--- src/rtl/mpc_ctrl_pkg.sv ---
// Shared control package for the constraint-bound ROM/RAM blocks.
// Holds the default bound-word geometry and the writer FSM state encoding.
package mpc_ctrl_pkg;

  localparam int DATA_WIDTH = 20;
  localparam int ADDR_WIDTH = 3;
  localparam int ADDR_RANGE = 8;

  typedef enum logic [1:0] {
    IDLE = 2'd0,
    LOAD = 2'd1,
    DONE = 2'd2
  } state_t;

endpackage

--- src/rtl/mpc_constraint_bound_writer_if.sv ---
// Bundles the bound-word input stream and the RAM write port of the
// constraint-bound writer.
//
// Stream handshake: a word transfers on a rising clk edge where in_valid
// and in_ready are both high. The source may raise or drop in_valid on any
// cycle. in_ready is registered and never depends combinationally on
// in_valid.
//
// RAM port: ce0/we0/address0/d0 follow the same single-port layout the
// vsub pipeline reads with (address0/ce0/q0).
interface mpc_constraint_bound_writer_if #(
  parameter int DataWidth    = mpc_ctrl_pkg::DATA_WIDTH,
  parameter int AddressWidth = mpc_ctrl_pkg::ADDR_WIDTH
);
  logic [DataWidth-1:0]    in_data;
  logic                    in_valid;
  logic                    in_ready;
  logic [AddressWidth-1:0] address0;
  logic                    ce0;
  logic                    we0;
  logic [DataWidth-1:0]    d0;

  // Writer side: consumes the stream, drives the RAM port.
  modport slave (
    input  in_data, in_valid,
    output in_ready, address0, ce0, we0, d0
  );

  // Host side: produces the stream, observes the RAM port.
  modport master (
    output in_data, in_valid,
    input  in_ready, address0, ce0, we0, d0
  );
endinterface

--- src/rtl/mpc_constraint_bound_writer.sv ---
// Loads one burst of AddressRange constraint-bound words from a valid/ready
// stream into a single-port RAM, in address order, one write per cycle.
// Every output is a register; the write strobe follows acceptance by one cycle.
module mpc_constraint_bound_writer
  import mpc_ctrl_pkg::*;
#(
  parameter int DataWidth    = DATA_WIDTH,
  parameter int AddressWidth = ADDR_WIDTH,
  parameter int AddressRange = ADDR_RANGE
) (
  input  logic                    clk,
  input  logic                    reset,
  input  logic                    start,
  input  logic                    abort,
  output logic                    busy,
  output logic                    done,
  output logic                    aborted,
  output logic [AddressWidth:0]   count,
  output logic [DataWidth-1:0]    checksum,
  output state_t                  dbg_state,
  mpc_constraint_bound_writer_if.slave bus
);

  localparam logic [AddressWidth:0] LastIdx = (AddressWidth + 1)'(AddressRange - 1);

  state_t                  r_state;
  state_t                  w_next;
  logic                    r_busy;
  logic                    r_done;
  logic                    r_aborted;
  logic                    r_in_ready;
  logic [AddressWidth:0]   r_count;
  logic [DataWidth-1:0]    r_checksum;
  logic [AddressWidth-1:0] r_addr;
  logic [DataWidth-1:0]    r_d;
  logic                    r_we;

  logic w_accept;
  logic w_last;
  logic w_start;
  logic w_abort_load;

  // in_ready is only ever high in LOAD, so acceptance implies LOAD.
  assign w_accept     = bus.in_valid & r_in_ready;
  assign w_last       = w_accept & (r_count == LastIdx);
  assign w_start      = (r_state == IDLE) & start & ~abort;
  assign w_abort_load = (r_state == LOAD) & abort;

  // Next-state decode; abort in LOAD wins over a simultaneous last word.
  always_comb begin
    w_next = r_state;
    case (r_state)
      IDLE:    if (w_start) w_next = LOAD;
      LOAD: begin
        if (abort)       w_next = IDLE;
        else if (w_last) w_next = DONE;
      end
      DONE:    w_next = IDLE;
      default: w_next = IDLE;
    endcase
  end

  // State register plus registered decodes of the upcoming state.
  always_ff @(posedge clk or negedge reset) begin
    if (!reset) begin
      r_state    <= IDLE;
      r_busy     <= 1'b0;
      r_in_ready <= 1'b0;
      r_done     <= 1'b0;
    end else begin
      r_state    <= w_next;
      r_busy     <= (w_next != IDLE);
      r_in_ready <= (w_next == LOAD);
      r_done     <= (w_next == DONE);
    end
  end

  // Burst bookkeeping: word count, XOR checksum and sticky abort flag.
  always_ff @(posedge clk or negedge reset) begin
    if (!reset) begin
      r_count    <= '0;
      r_checksum <= '0;
      r_aborted  <= 1'b0;
    end else begin
      if (w_start) begin
        r_count    <= '0;
        r_checksum <= '0;
        r_aborted  <= 1'b0;
      end else begin
        if (w_accept) begin
          r_count    <= r_count + 1'b1;
          r_checksum <= r_checksum ^ bus.in_data;
        end
        if (w_abort_load) r_aborted <= 1'b1;
      end
    end
  end

  // RAM write strobe, one cycle after acceptance; address/data hold otherwise.
  always_ff @(posedge clk or negedge reset) begin
    if (!reset) begin
      r_we   <= 1'b0;
      r_addr <= '0;
      r_d    <= '0;
    end else begin
      r_we <= w_accept;
      if (w_accept) begin
        r_addr <= r_count[AddressWidth-1:0];
        r_d    <= bus.in_data;
      end
    end
  end

  assign busy         = r_busy;
  assign done         = r_done;
  assign aborted      = r_aborted;
  assign count        = r_count;
  assign checksum     = r_checksum;
  assign dbg_state    = r_state;
  assign bus.in_ready = r_in_ready;
  assign bus.ce0      = r_we;
  assign bus.we0      = r_we;
  assign bus.address0 = r_addr;
  assign bus.d0       = r_d;

endmodule

--- src/flat_wrapper.sv ---
// flat-port wrapper written by rule: the top's interface ports become plain ports
module mpc_constraint_bound_writer_flat import mpc_ctrl_pkg::*;
#(
  parameter int DataWidth    = DATA_WIDTH,
  parameter int AddressWidth = ADDR_WIDTH,
  parameter int AddressRange = ADDR_RANGE
)
  (clk, reset, start, abort, busy, done, aborted, count, checksum, dbg_state, bus_in_data, bus_in_valid, bus_in_ready, bus_address0, bus_ce0, bus_we0, bus_d0);
  mpc_constraint_bound_writer_if #(.DataWidth(DataWidth), .AddressWidth(AddressWidth)) bus_i ();
  input  logic clk;
  input  logic reset;
  input  logic start;
  input  logic abort;
  output logic busy;
  output logic done;
  output logic aborted;
  output logic [AddressWidth:0] count;
  output logic [DataWidth-1:0] checksum;
  output state_t dbg_state;
  input wire logic [$bits(bus_i.in_data)-1:0] bus_in_data;
  input wire logic [$bits(bus_i.in_valid)-1:0] bus_in_valid;
  output wire logic [$bits(bus_i.in_ready)-1:0] bus_in_ready;
  output wire logic [$bits(bus_i.address0)-1:0] bus_address0;
  output wire logic [$bits(bus_i.ce0)-1:0] bus_ce0;
  output wire logic [$bits(bus_i.we0)-1:0] bus_we0;
  output wire logic [$bits(bus_i.d0)-1:0] bus_d0;
  assign bus_i.in_data = bus_in_data;
  assign bus_i.in_valid = bus_in_valid;
  assign bus_in_ready = bus_i.in_ready;
  assign bus_address0 = bus_i.address0;
  assign bus_ce0 = bus_i.ce0;
  assign bus_we0 = bus_i.we0;
  assign bus_d0 = bus_i.d0;
  mpc_constraint_bound_writer #(.DataWidth(DataWidth), .AddressWidth(AddressWidth), .AddressRange(AddressRange)) u_core (.clk(clk), .reset(reset), .start(start), .abort(abort), .busy(busy), .done(done), .aborted(aborted), .count(count), .checksum(checksum), .dbg_state(dbg_state), .bus(bus_i));
endmodule
--- config.mk ---
export PLATFORM = asap7
export DESIGN_NAME = mpc_constraint_bound_writer_flat
export DESIGN_NICKNAME = d
export VERILOG_FILES = /design/src/rtl/mpc_ctrl_pkg.sv /design/src/rtl/mpc_constraint_bound_writer_if.sv /design/src/rtl/mpc_constraint_bound_writer.sv /design/src/flat_wrapper.sv
export SDC_FILE = /design/constraint.sdc
export NUM_CORES = 1
export LEC_CHECK = 0
export ABC_AREA = 1
export BUFFER_PORTS_ARGS = -buffer_cell BUFx3_ASAP7_75t_R
export CORE_UTILIZATION = 54
export CORNER = TC
export CTS_CLUSTER_SIZE = 25
export DETAILED_ROUTE_END_ITERATION = 10
export PLACE_DENSITY = 0.83
export SLEW_MARGIN = 0
export SYNTH_ARGS = -nofsm -noshare
export SYNTH_HDL_FRONTEND = slang
export SYNTH_SLANG_ARGS = --single-unit
--- constraint.sdc ---
# times in ps, capacitances in fF
create_clock -name clk -period 230 [get_ports clk]
set_input_delay 23 -clock clk [delete_from_list [all_inputs] [get_ports clk]]
set_output_delay 23 -clock clk [all_outputs]
set_load 2 [all_outputs]
==> results.yml, run 1 <==
place:
  gp_congestion: 0.525
  placed_cells: 435
  hpwl_um: 526
  place_ws_ps: 10.3
  io_buffers: 79
sta:
  max-slew-margin-rel_pct: 51.8
  timing.fmax_mhz: 4330
  min_period_ps: 231
  slew_viol_final: 0
  holdWs_ps: -4.31
  setup_viol: 2
  period_share_pct: 100
  worst_clock_skew_ps: 7.00
  finalHoldViolations: 23
  rsz0062_at_grt: "yes"
  tightestPinTransition_ps: 154
  worst_slack_ps: -0.922
worst_setup_path:
  arrival_ps: 274
  path_class: "reg2reg"
  crit_path_start_kind: "flip-flop"
  cp_slowest_stage_delay_ps: 78
  required_ps: 273
  crit_path_end_kind: "flip-flop"
  cp_max_fo: 21
  crit_buf_inv: 2
  crit_family: "flip-flops"
  crit_path_cell_trace: "BUFx3 > NOR2x2 > BUFx10 > NAND2x2 > AND2x2 > NOR2x1"
  critPathSlowestCell: "DFFASRHQNx1"
detailed_routing:
  m2Wirelength_um: 257
  route.detailed.drc: 0
  via_per_inst: 5.56
  drt_iter0_markers: 45
  ant_nets: 0
  routedWlPerCell_um: 1.49
  wl_m4_um: 68
  top_layer_used: "M5"
  drt_wl_total_um: 719
  routed-wl-m3_um: 364
  drtPass1Iterations: 3
  vias: 2672
finish:
  final_nets: 443
  area.growth.synth_to_final_pct: 36.2
  stdcell_count: 481
  fin_util_pct: 74.5
  drive_gt1_share_pct: 42.7
  antennaDiodeCount: 0
  final.fill_count: 369
synth:
  ys_ff_latch: 52
  yosysSeqAreaShare_pct: 51.1
  synth_cell_types: 23
  avgSynthCellArea_um2: 0.155
  yosys_warnings: 1
  synth_area_um2: 38.6
  synthFlopType: "DFFASRHQNx1"
  synth_top_area_share_pct: 51.1
  async_flop_share_pct: 100
  synth_top_area_cell: "DFFASRHQNx1"
  synth.most_common_cell: "INVx1"
  synth_area_leaders: "DFFASRHQNx1 51%, OAI21x1 11%, INVx1 6.0%"
  synthCells: 249
  synth.cells.most_frequent: "53 x INVx1, 52 x DFFASRHQNx1, 38 x OAI21x1"
floorplan:
  initial_core_util_pct: 54.7
  core_um2: 70.5
  die_h_um: 10.5
  io-pin-count: 80
  die_w_um: 10.5
  rows: 31
  dieArea_um2: 109
clock_network:
  cts-root-buf: "BUFx2"
  tritoncts: "done"
  cts_buffer_depth: 2
  clk_latency_ps: 59
  cts_sinks: 52
  clk_pin_slew_worst_paths_ps: 48
  cts_buffers: 5
  h-tree-depth: 2
global_route:
  grt_pass1_vias: 2713
  track_usage_pct: 8.57
  overflow: 0
  grt_max_degree: 53
  grt_pass1_wl_mm: 1.23
hold_path:
  min_path_type: "in2async"
outcome:
  violations: "hold timing, setup timing"
  status: "finished, violations left"
power_and_ir_drop:
  total_power_uw: 821
  vdd_ir_drop_max_v: 0.00413
  leakagePower_nw: 38.7
  p_per_area_nw_per_um2: 15600
flow_run:
  max_cap_viol_count: 0
flip-flops by register name, summed over array words and instances, names as in the netlist:
register and flops:
u_core.bus.d0 20, u_core.checksum 20, u_core.count 4, u_core.bus.address0 3, u_core.aborted 1, u_core.bus.ce0 1, u_core.busy 1, u_core.dbg_state 1
u_core.done 1
worst paths after layout:
kind	slack [ps]	depth (start not counted)	to	startpoint
max in group asynchronous	194	2	u_core.bus.address0[1]	reset
min in group clk	3	3	u_core.count[0]	bus_in_valid
max	-0.9	6	u_core.checksum[0]	u_core.dbg_state[0]
max reg2reg	-0.9	6	u_core.checksum[0]	u_core.dbg_state[0]
min	-4	2	u_core.checksum[7]	reset
min reg2reg	54	1	u_core.bus.d0[6]	u_core.bus.d0[6]
layer usage:
| metal | track usage (%) | up-vias |
|---|---|---|
| M3 | 17.8 | 151 |
| M4 | 2.98 | 40 |
| M6 | 0 | 0 |
| M7 | 0 | - |
| M5 | 2.64 | 0 |
| M1 | - | 1031 |
| M2 | 18.5 | 1450 |
cell usage in the layout (no fill, tap or decap), types with 12 or more instances in the layout:
cell and count:
AND3x1 15, BUFx2 40, BUFx3 83, DFFASRHQNx1 52, INVx1 53, NAND2x2 16
NOR2x1 15, NOR2x2 12, OAI21x1 38, TIEHIx1 52
where the power goes:
part           switching [mW]  total (mW)  leakage [nW]  internal [mW]
logic                   0.173       0.348          29.4          0.175
registers              0.0455       0.340          8.51          0.295
clock network          0.0879       0.133         0.827         0.0446
total                   0.306       0.821          38.7          0.514
final cells by class:
cell class / count / area, um2 / share of cell area (%)
tie cells: 52 / 2.27 / 4.33
multi-input cells: 129 / 14.9 / 28.4
inverters: 56 / 2.52 / 4.80
flip-flops and latches: 52 / 19.7 / 37.5
clock buffers: 6 / 0.569 / 1.08
clock inverters: 2 / 0.160 / 0.305
repair buffers: 122 / 10.6 / 20.1
well taps: 62 / 1.81 / 3.44
cell families (layout without fill, tap and decap cells):
family,Yosys count,in the layout,synth area share [%]
and+or+nand+nor,80,80,24.2
AOI/OAI and AO/OA,49,49,14.1
buffers and inverters,67,186,10.6
other,1,52,0.113
DFF,52,52,51.1
per-stage QoR:
stage / instance area (um2) / setup TNS (ps)
floorplan: 40.8 / 0
global placement: 48.7 / 0
detailed placement: 48.7 / 0
CTS: 52.1 / -0.814
global route: 52.5 / -25.2
finish: 52.5 / -1.45
what timing repair did:
item                                    4_1_cts  5_1_grt
hold buffers                                 35        0
endpoints found under the hold margin        95        0
pin swaps                                     0        1
gates resized for setup                       2        5
endpoints found under the setup margin        2       12
setup buffers                                 1        2
No activity file was read; power rests on OpenSTA's default activity.
==> inputs of run 2 (changes only) <==
- SETUP_SLACK_MARGIN: not set -> 10.0
==> results.yml, run 2 (synthesis gave the netlist of run 1 again) <==
outcome:
  status: "finished, violations left"
  violations: "hold timing"
sta:
  rsz0062_at_grt: "yes"
  worst_clock_skew_ps: 6.91
  tightestPinTransition_ps: 157
  tns_ps: 0
  finalHoldViolations: 22
  min_period_ps: 225
  setup_viol: 0
  holdWs_ps: -4.70
  timing.fmax_mhz: 4450
  max-slew-margin-rel_pct: 50.9
  slew_viol_final: 0
  period_share_pct: 97.7
worst_setup_path:
  arrival_ps: 266
  path_class: "reg2reg"
  rr_endpoint: "u_core.checksum[2]"
  cp_max_fo: 11
  crit_path_end_kind: "flip-flop"
  endpoint: "u_core.checksum[2]"
  crit_path_start_kind: "flip-flop"
  cp-startpoint: "u_core.dbg_state[0]"
  r2r_slack_ps: 5
  reg2reg_depth: 6
  required_ps: 272
  r2r_start: "u_core.dbg_state[0]"
power_and_ir_drop:
  p_switching_uw: 308
  vdd_ir_drop_max_v: 0.00413
  pwr-share-clk_pct: 15.9
  comb_power_share_pct: 43.0
  p_int_uw: 520
  leakagePower_nw: 40.4
  p_per_area_nw_per_um2: 15500
  pwr-share-seq_pct: 41.1
  p_sw_share_pct: 37.1
clock_network:
  tritoncts: "done"
  cts-root-buf: "BUFx2"
  cts_sinks: 52
  clk_latency_ps: 59
  h-tree-depth: 2
  clk_pin_slew_worst_paths_ps: 47
  cts_buffers: 5
  cts_buffer_depth: 2
detailed_routing:
  routed-wl-m3_um: 382
  drtPass1Iterations: 4
  routedWlPerCell_um: 1.52
  wl_m4_um: 69
  top_layer_used: "M5"
  drt_wl_total_um: 739
  vias: 2707
  via_per_inst: 5.58
  drt_iter0_markers: 39
  ant_nets: 0
  route.detailed.drc: 0
  m2Wirelength_um: 259
floorplan:
  rows: 31
  initial_core_util_pct: 54.7
  io-pin-count: 80
  core_um2: 70.5
  die_w_um: 10.5
  die_h_um: 10.5
  dieArea_um2: 109
finish:
  final_nets: 447
  drive_gt1_share_pct: 43.3
  final.fill_count: 360
  stdcell_count: 485
  area.growth.synth_to_final_pct: 38.3
  final_cell_mix: "79 x BUFx3, 53 x INVx1, 52 x DFFASRHQNx1, 52 x TIEHIx1, 41 x BUFx2"
  layout_commonest_cell: "BUFx3"
  fin_area_um2: 53.4
  antennaDiodeCount: 0
global_route:
  grt_pass1_wl_mm: 1.23
  overflow: 0
  grt_max_degree: 53
  grt_pass1_vias: 2704
  track_usage_pct: 8.62
place:
  placed_cells: 435
  io_buffers: 79
  gp_congestion: 0.525
  hpwl_um: 526
  postPlaceCellArea_um2: 48.7
flow_run:
  max_cap_viol_count: 0
hold_path:
  min_path_type: "in2async"
[run 2: cell count changes in the layout (fill, tap and decap cells not counted), sizes merged]
cell  before  now
BUF      128  132
[run 2: worst max-delay path: stages, from the launching register on]
cell and delay [ps]:
DFFASRHQNx1 78, BUFx3 28, NOR2x2 22, BUFx12f 29, NAND2x2 16, AND2x4 22, NOR2x2 9
[run 2: final cells by class]
cell class / instances / area [um2] / share of cell area [%]
clock buffers: 6 / 0.569 / 1.07
clock inverters: 2 / 0.160 / 0.300
inverters: 56 / 2.52 / 4.73
multi-input cells: 129 / 15.0 / 28.1
flip-flops and latches: 52 / 19.7 / 36.9
well taps: 62 / 1.81 / 3.39
tie cells: 52 / 2.27 / 4.26
repair buffers: 126 / 11.3 / 21.3
[run 2: worst min path at each step]
stage                        start            endpoint  slack, ps  depth (start not counted)
floorplan                    reset      u_core.aborted          2                          0
global placement    bus_in_data[3]    u_core.bus.d0[3]         51                          3
detailed placement  bus_in_data[6]    u_core.bus.d0[6]         51                          3
CTS                          reset   u_core.bus.d0[15]        0.3                          2
global route                 reset  u_core.checksum[7]       0.08                          2
finish                       reset  u_core.checksum[7]         -5                          2
[run 2: timing repair]
| action | 4_1_cts | 5_1_grt |
|---|---|---|
| setup buffers | 2 | 2 |
| endpoints found under the hold margin | 95 | 1 |
| gates resized for setup | 7 | 9 |
| hold buffers | 35 | 1 |
| pin swaps | 0 | 3 |
| gates cloned | 0 | 2 |
| setup endpoints to repair | 5 | 17 |
[run 2: metrics by stage]
step / power (mW) / util, % / worst slack, ps / hold slack, ps
final: 0.828 / 75.7 / 5.39 / -4.70
after detailed placement: 0.683 / 69.0 / 10.3 / 51.1
after global routing: 0.858 / 75.7 / 0.744 / 0.0798
after CTS: 0.825 / 74.5 / 5.34 / 0.293
after floorplan: 0.557 / - / 15.0 / 1.84
after global placement: 0.677 / 69.0 / 16.5 / 50.7
[run 2: per-layer routing]
layer / global-route usage [%] / vias up
M1: - / 1039
M2: 18.6 / 1475
M3: 17.9 / 153
M4: 3.01 / 40
M5: 2.60 / 0
M6: 0 / 0
M7: 0 / -
[run 2: power by group through the flow]
stage | registers, mW | clock network, mW | logic (mW)
finish | 0.340 | 0.132 | 0.356
global route | 0.345 | 0.140 | 0.374
CTS | 0.340 | 0.133 | 0.351
detailed placement | 0.349 | 0 | 0.334
global placement | 0.348 | 0 | 0.330
floorplan | 0.343 | 0 | 0.214
==> inputs of run 3 (changes only) <==
- CELL_PAD_IN_SITES_DETAIL_PLACEMENT: not set -> 0
- CELL_PAD_IN_SITES_GLOBAL_PLACEMENT: not set -> 2
- CORE_UTILIZATION: 54 -> 35
- PLACE_DENSITY: 0.83 -> 0.82
- SETUP_SLACK_MARGIN: 10.0 -> 40.0
==> results.yml, run 3 (synthesis gave the netlist of run 1 again) <==
outcome:
  status: "finished clean"
place:
  io_buffers: 79
  hpwl_um: 563
  gp_congestion: 0.511
  placed_cells: 454
floorplan:
  initial_core_util_pct: 36.1
  die_h_um: 12.5
  rows: 38
  dieArea_um2: 156
  io-pin-count: 80
  core_um2: 107
  die_w_um: 12.5
sta:
  rsz0062_at_grt: "yes"
  timing.fmax_mhz: 4490
  worst_clock_skew_ps: 6.20
  finalHoldViolations: 0
  tns_ps: 0
  min_period_ps: 223
  setup_viol: 0
  max-slew-margin-rel_pct: 46.5
  tightestPinTransition_ps: 171
  period_share_pct: 96.8
  slew_viol_final: 0
finish:
  antennaDiodeCount: 0
  final.fill_count: 588
  seqCellArea_um2: 19.7
  drive_gt1_share_pct: 55.1
  multi_input_area_um2: 15.6
  area.growth.synth_to_final_pct: 60.9
  layout_commonest_cell: "BUFx3"
  final_cell_mix: "131 x BUFx3, 52 x DFFASRHQNx1, 52 x TIEHIx1"
  final_nets: 521
  stdcell_count: 573
worst_setup_path:
  rr_endpoint: "u_core.checksum[4]"
  r2r_start: "u_core.dbg_state[0]"
  arrival_ps: 267
  reg2reg_depth: 6
  crit_path_start_kind: "flip-flop"
  cp_max_fo: 10
  path_class: "reg2reg"
  r2r_slack_ps: 7
  crit_path_end_kind: "flip-flop"
  required_ps: 275
clock_network:
  h-tree-depth: 2
  cts_sinks: 52
  cts-root-buf: "BUFx2"
  cts_buffers: 5
  tritoncts: "done"
  clk_pin_slew_worst_paths_ps: 45
  clk_latency_ps: 60
  cts_buffer_depth: 2
detailed_routing:
  vias: 2928
  drt_iter0_markers: 21
  ant_nets: 0
  drtPass1Iterations: 2
  m2Wirelength_um: 331
  routed-wl-m3_um: 389
  drt_wl_total_um: 832
  wl_m4_um: 71
  route.detailed.drc: 0
  via_per_inst: 5.11
  routedWlPerCell_um: 1.45
hold_path:
  min_path_type: "in2reg"
  hold-path-cell-count: 4
  min_from: "abort"
  min_to: "u_core.busy"
power_and_ir_drop:
  pwr-share-seq_pct: 34.3
  comb_power_share_pct: 51.1
  p_switching_uw: 333
  p_int_uw: 621
  vdd_ir_drop_max_v: 0.00546
  leakagePower_nw: 53.9
  p_sw_share_pct: 34.9
  pwr-share-clk_pct: 14.5
  p_per_area_nw_per_um2: 15400
global_route:
  grt_max_degree: 52
  grt_pass1_vias: 2873
  grt_pass1_wl_mm: 1.33
  overflow: 0
  track_usage_pct: 6.69
flow_run:
  max_cap_viol_count: 0
run 3: cell count changes in the layout (fill, tap and decap cells not counted), moves of 4 or more:
cell    delta
INVx2     +10
BUFx3     +52
BUFx2      +7
INVx1     -11
AND3x4     +4
AND3x1     -4
BUFx6f    +17
run 3: final cells by class:
| class | count | share of cell area, % |
|---|---|---|
| clock inverters | 1 | 0.117 |
| multi-input cells | 129 | 25.2 |
| clock buffers | 7 | 1.15 |
| tie cells | 52 | 3.66 |
| inverters | 56 | 4.41 |
| flip-flops and latches | 52 | 31.7 |
| repair buffers | 200 | 30.2 |
| well taps | 76 | 3.57 |
run 3: worst max path at each step:
stage	to	from	cells after the start	slack (ps)
6_report	u_core.checksum[4]	u_core.dbg_state[0]	6	7
5_1_grt	u_core.checksum[19]	u_core.dbg_state[0]	6	1
4_1_cts	u_core.checksum[3]	u_core.dbg_state[0]	6	8
3_5_place_dp	u_core.checksum[1]	u_core.dbg_state[0]	5	9
3_3_place_gp	u_core.checksum[2]	u_core.dbg_state[0]	5	14
2_1_floorplan	u_core.checksum[1]	u_core.dbg_state[0]	6	15
run 3: per-stage QoR:
stage	power [mW]	area, um2	hold slack (ps)	util [%]	setup WS [ps]
floorplan	0.557	41.1	1.84	-	15.5
global placement	0.683	49.7	50.9	46.5	14.2
detailed placement	0.686	49.7	51.0	46.5	8.90
CTS	0.916	58.7	0.681	54.9	8.44
global route	0.991	62.1	0.301	58.1	1.08
finish	0.954	62.1	3.37	58.1	7.37
run 3: worst max-delay path: stages (launching register included):
cell and delay (ps):
DFFASRHQNx1 74, BUFx3 28, NOR2x2 28, BUFx12f 30, NAND2x2 14, AND2x4 22, NOR2x2 8
run 3: layer usage:
layer | part of all wire (%) | track usage [%]
M5 | 4.6 | 2.27
M6 | 0 | 0
M2 | 40 | 14.9
M3 | 47 | 12.8
M4 | 8.5 | 2.96
M7 | 0 | 0
run 3: power by group through the flow:
stage | Combinational, mW | Sequential [mW] | Clock (mW)
2_1_floorplan | 0.214 | 0.342 | 0
3_3_place_gp | 0.335 | 0.348 | 0
3_5_place_dp | 0.336 | 0.349 | 0
4_1_cts | 0.446 | 0.328 | 0.142
5_1_grt | 0.511 | 0.331 | 0.149
6_report | 0.488 | 0.327 | 0.139
run 3: timing repair:
item,4_1_cts,5_1_grt
setup buffers,44,24
hold buffers,39,4
hold endpoints to repair,95,4
pin swaps,17,21
gates resized for setup,34,21
cloned,0,0
endpoints found under the setup margin,94,102
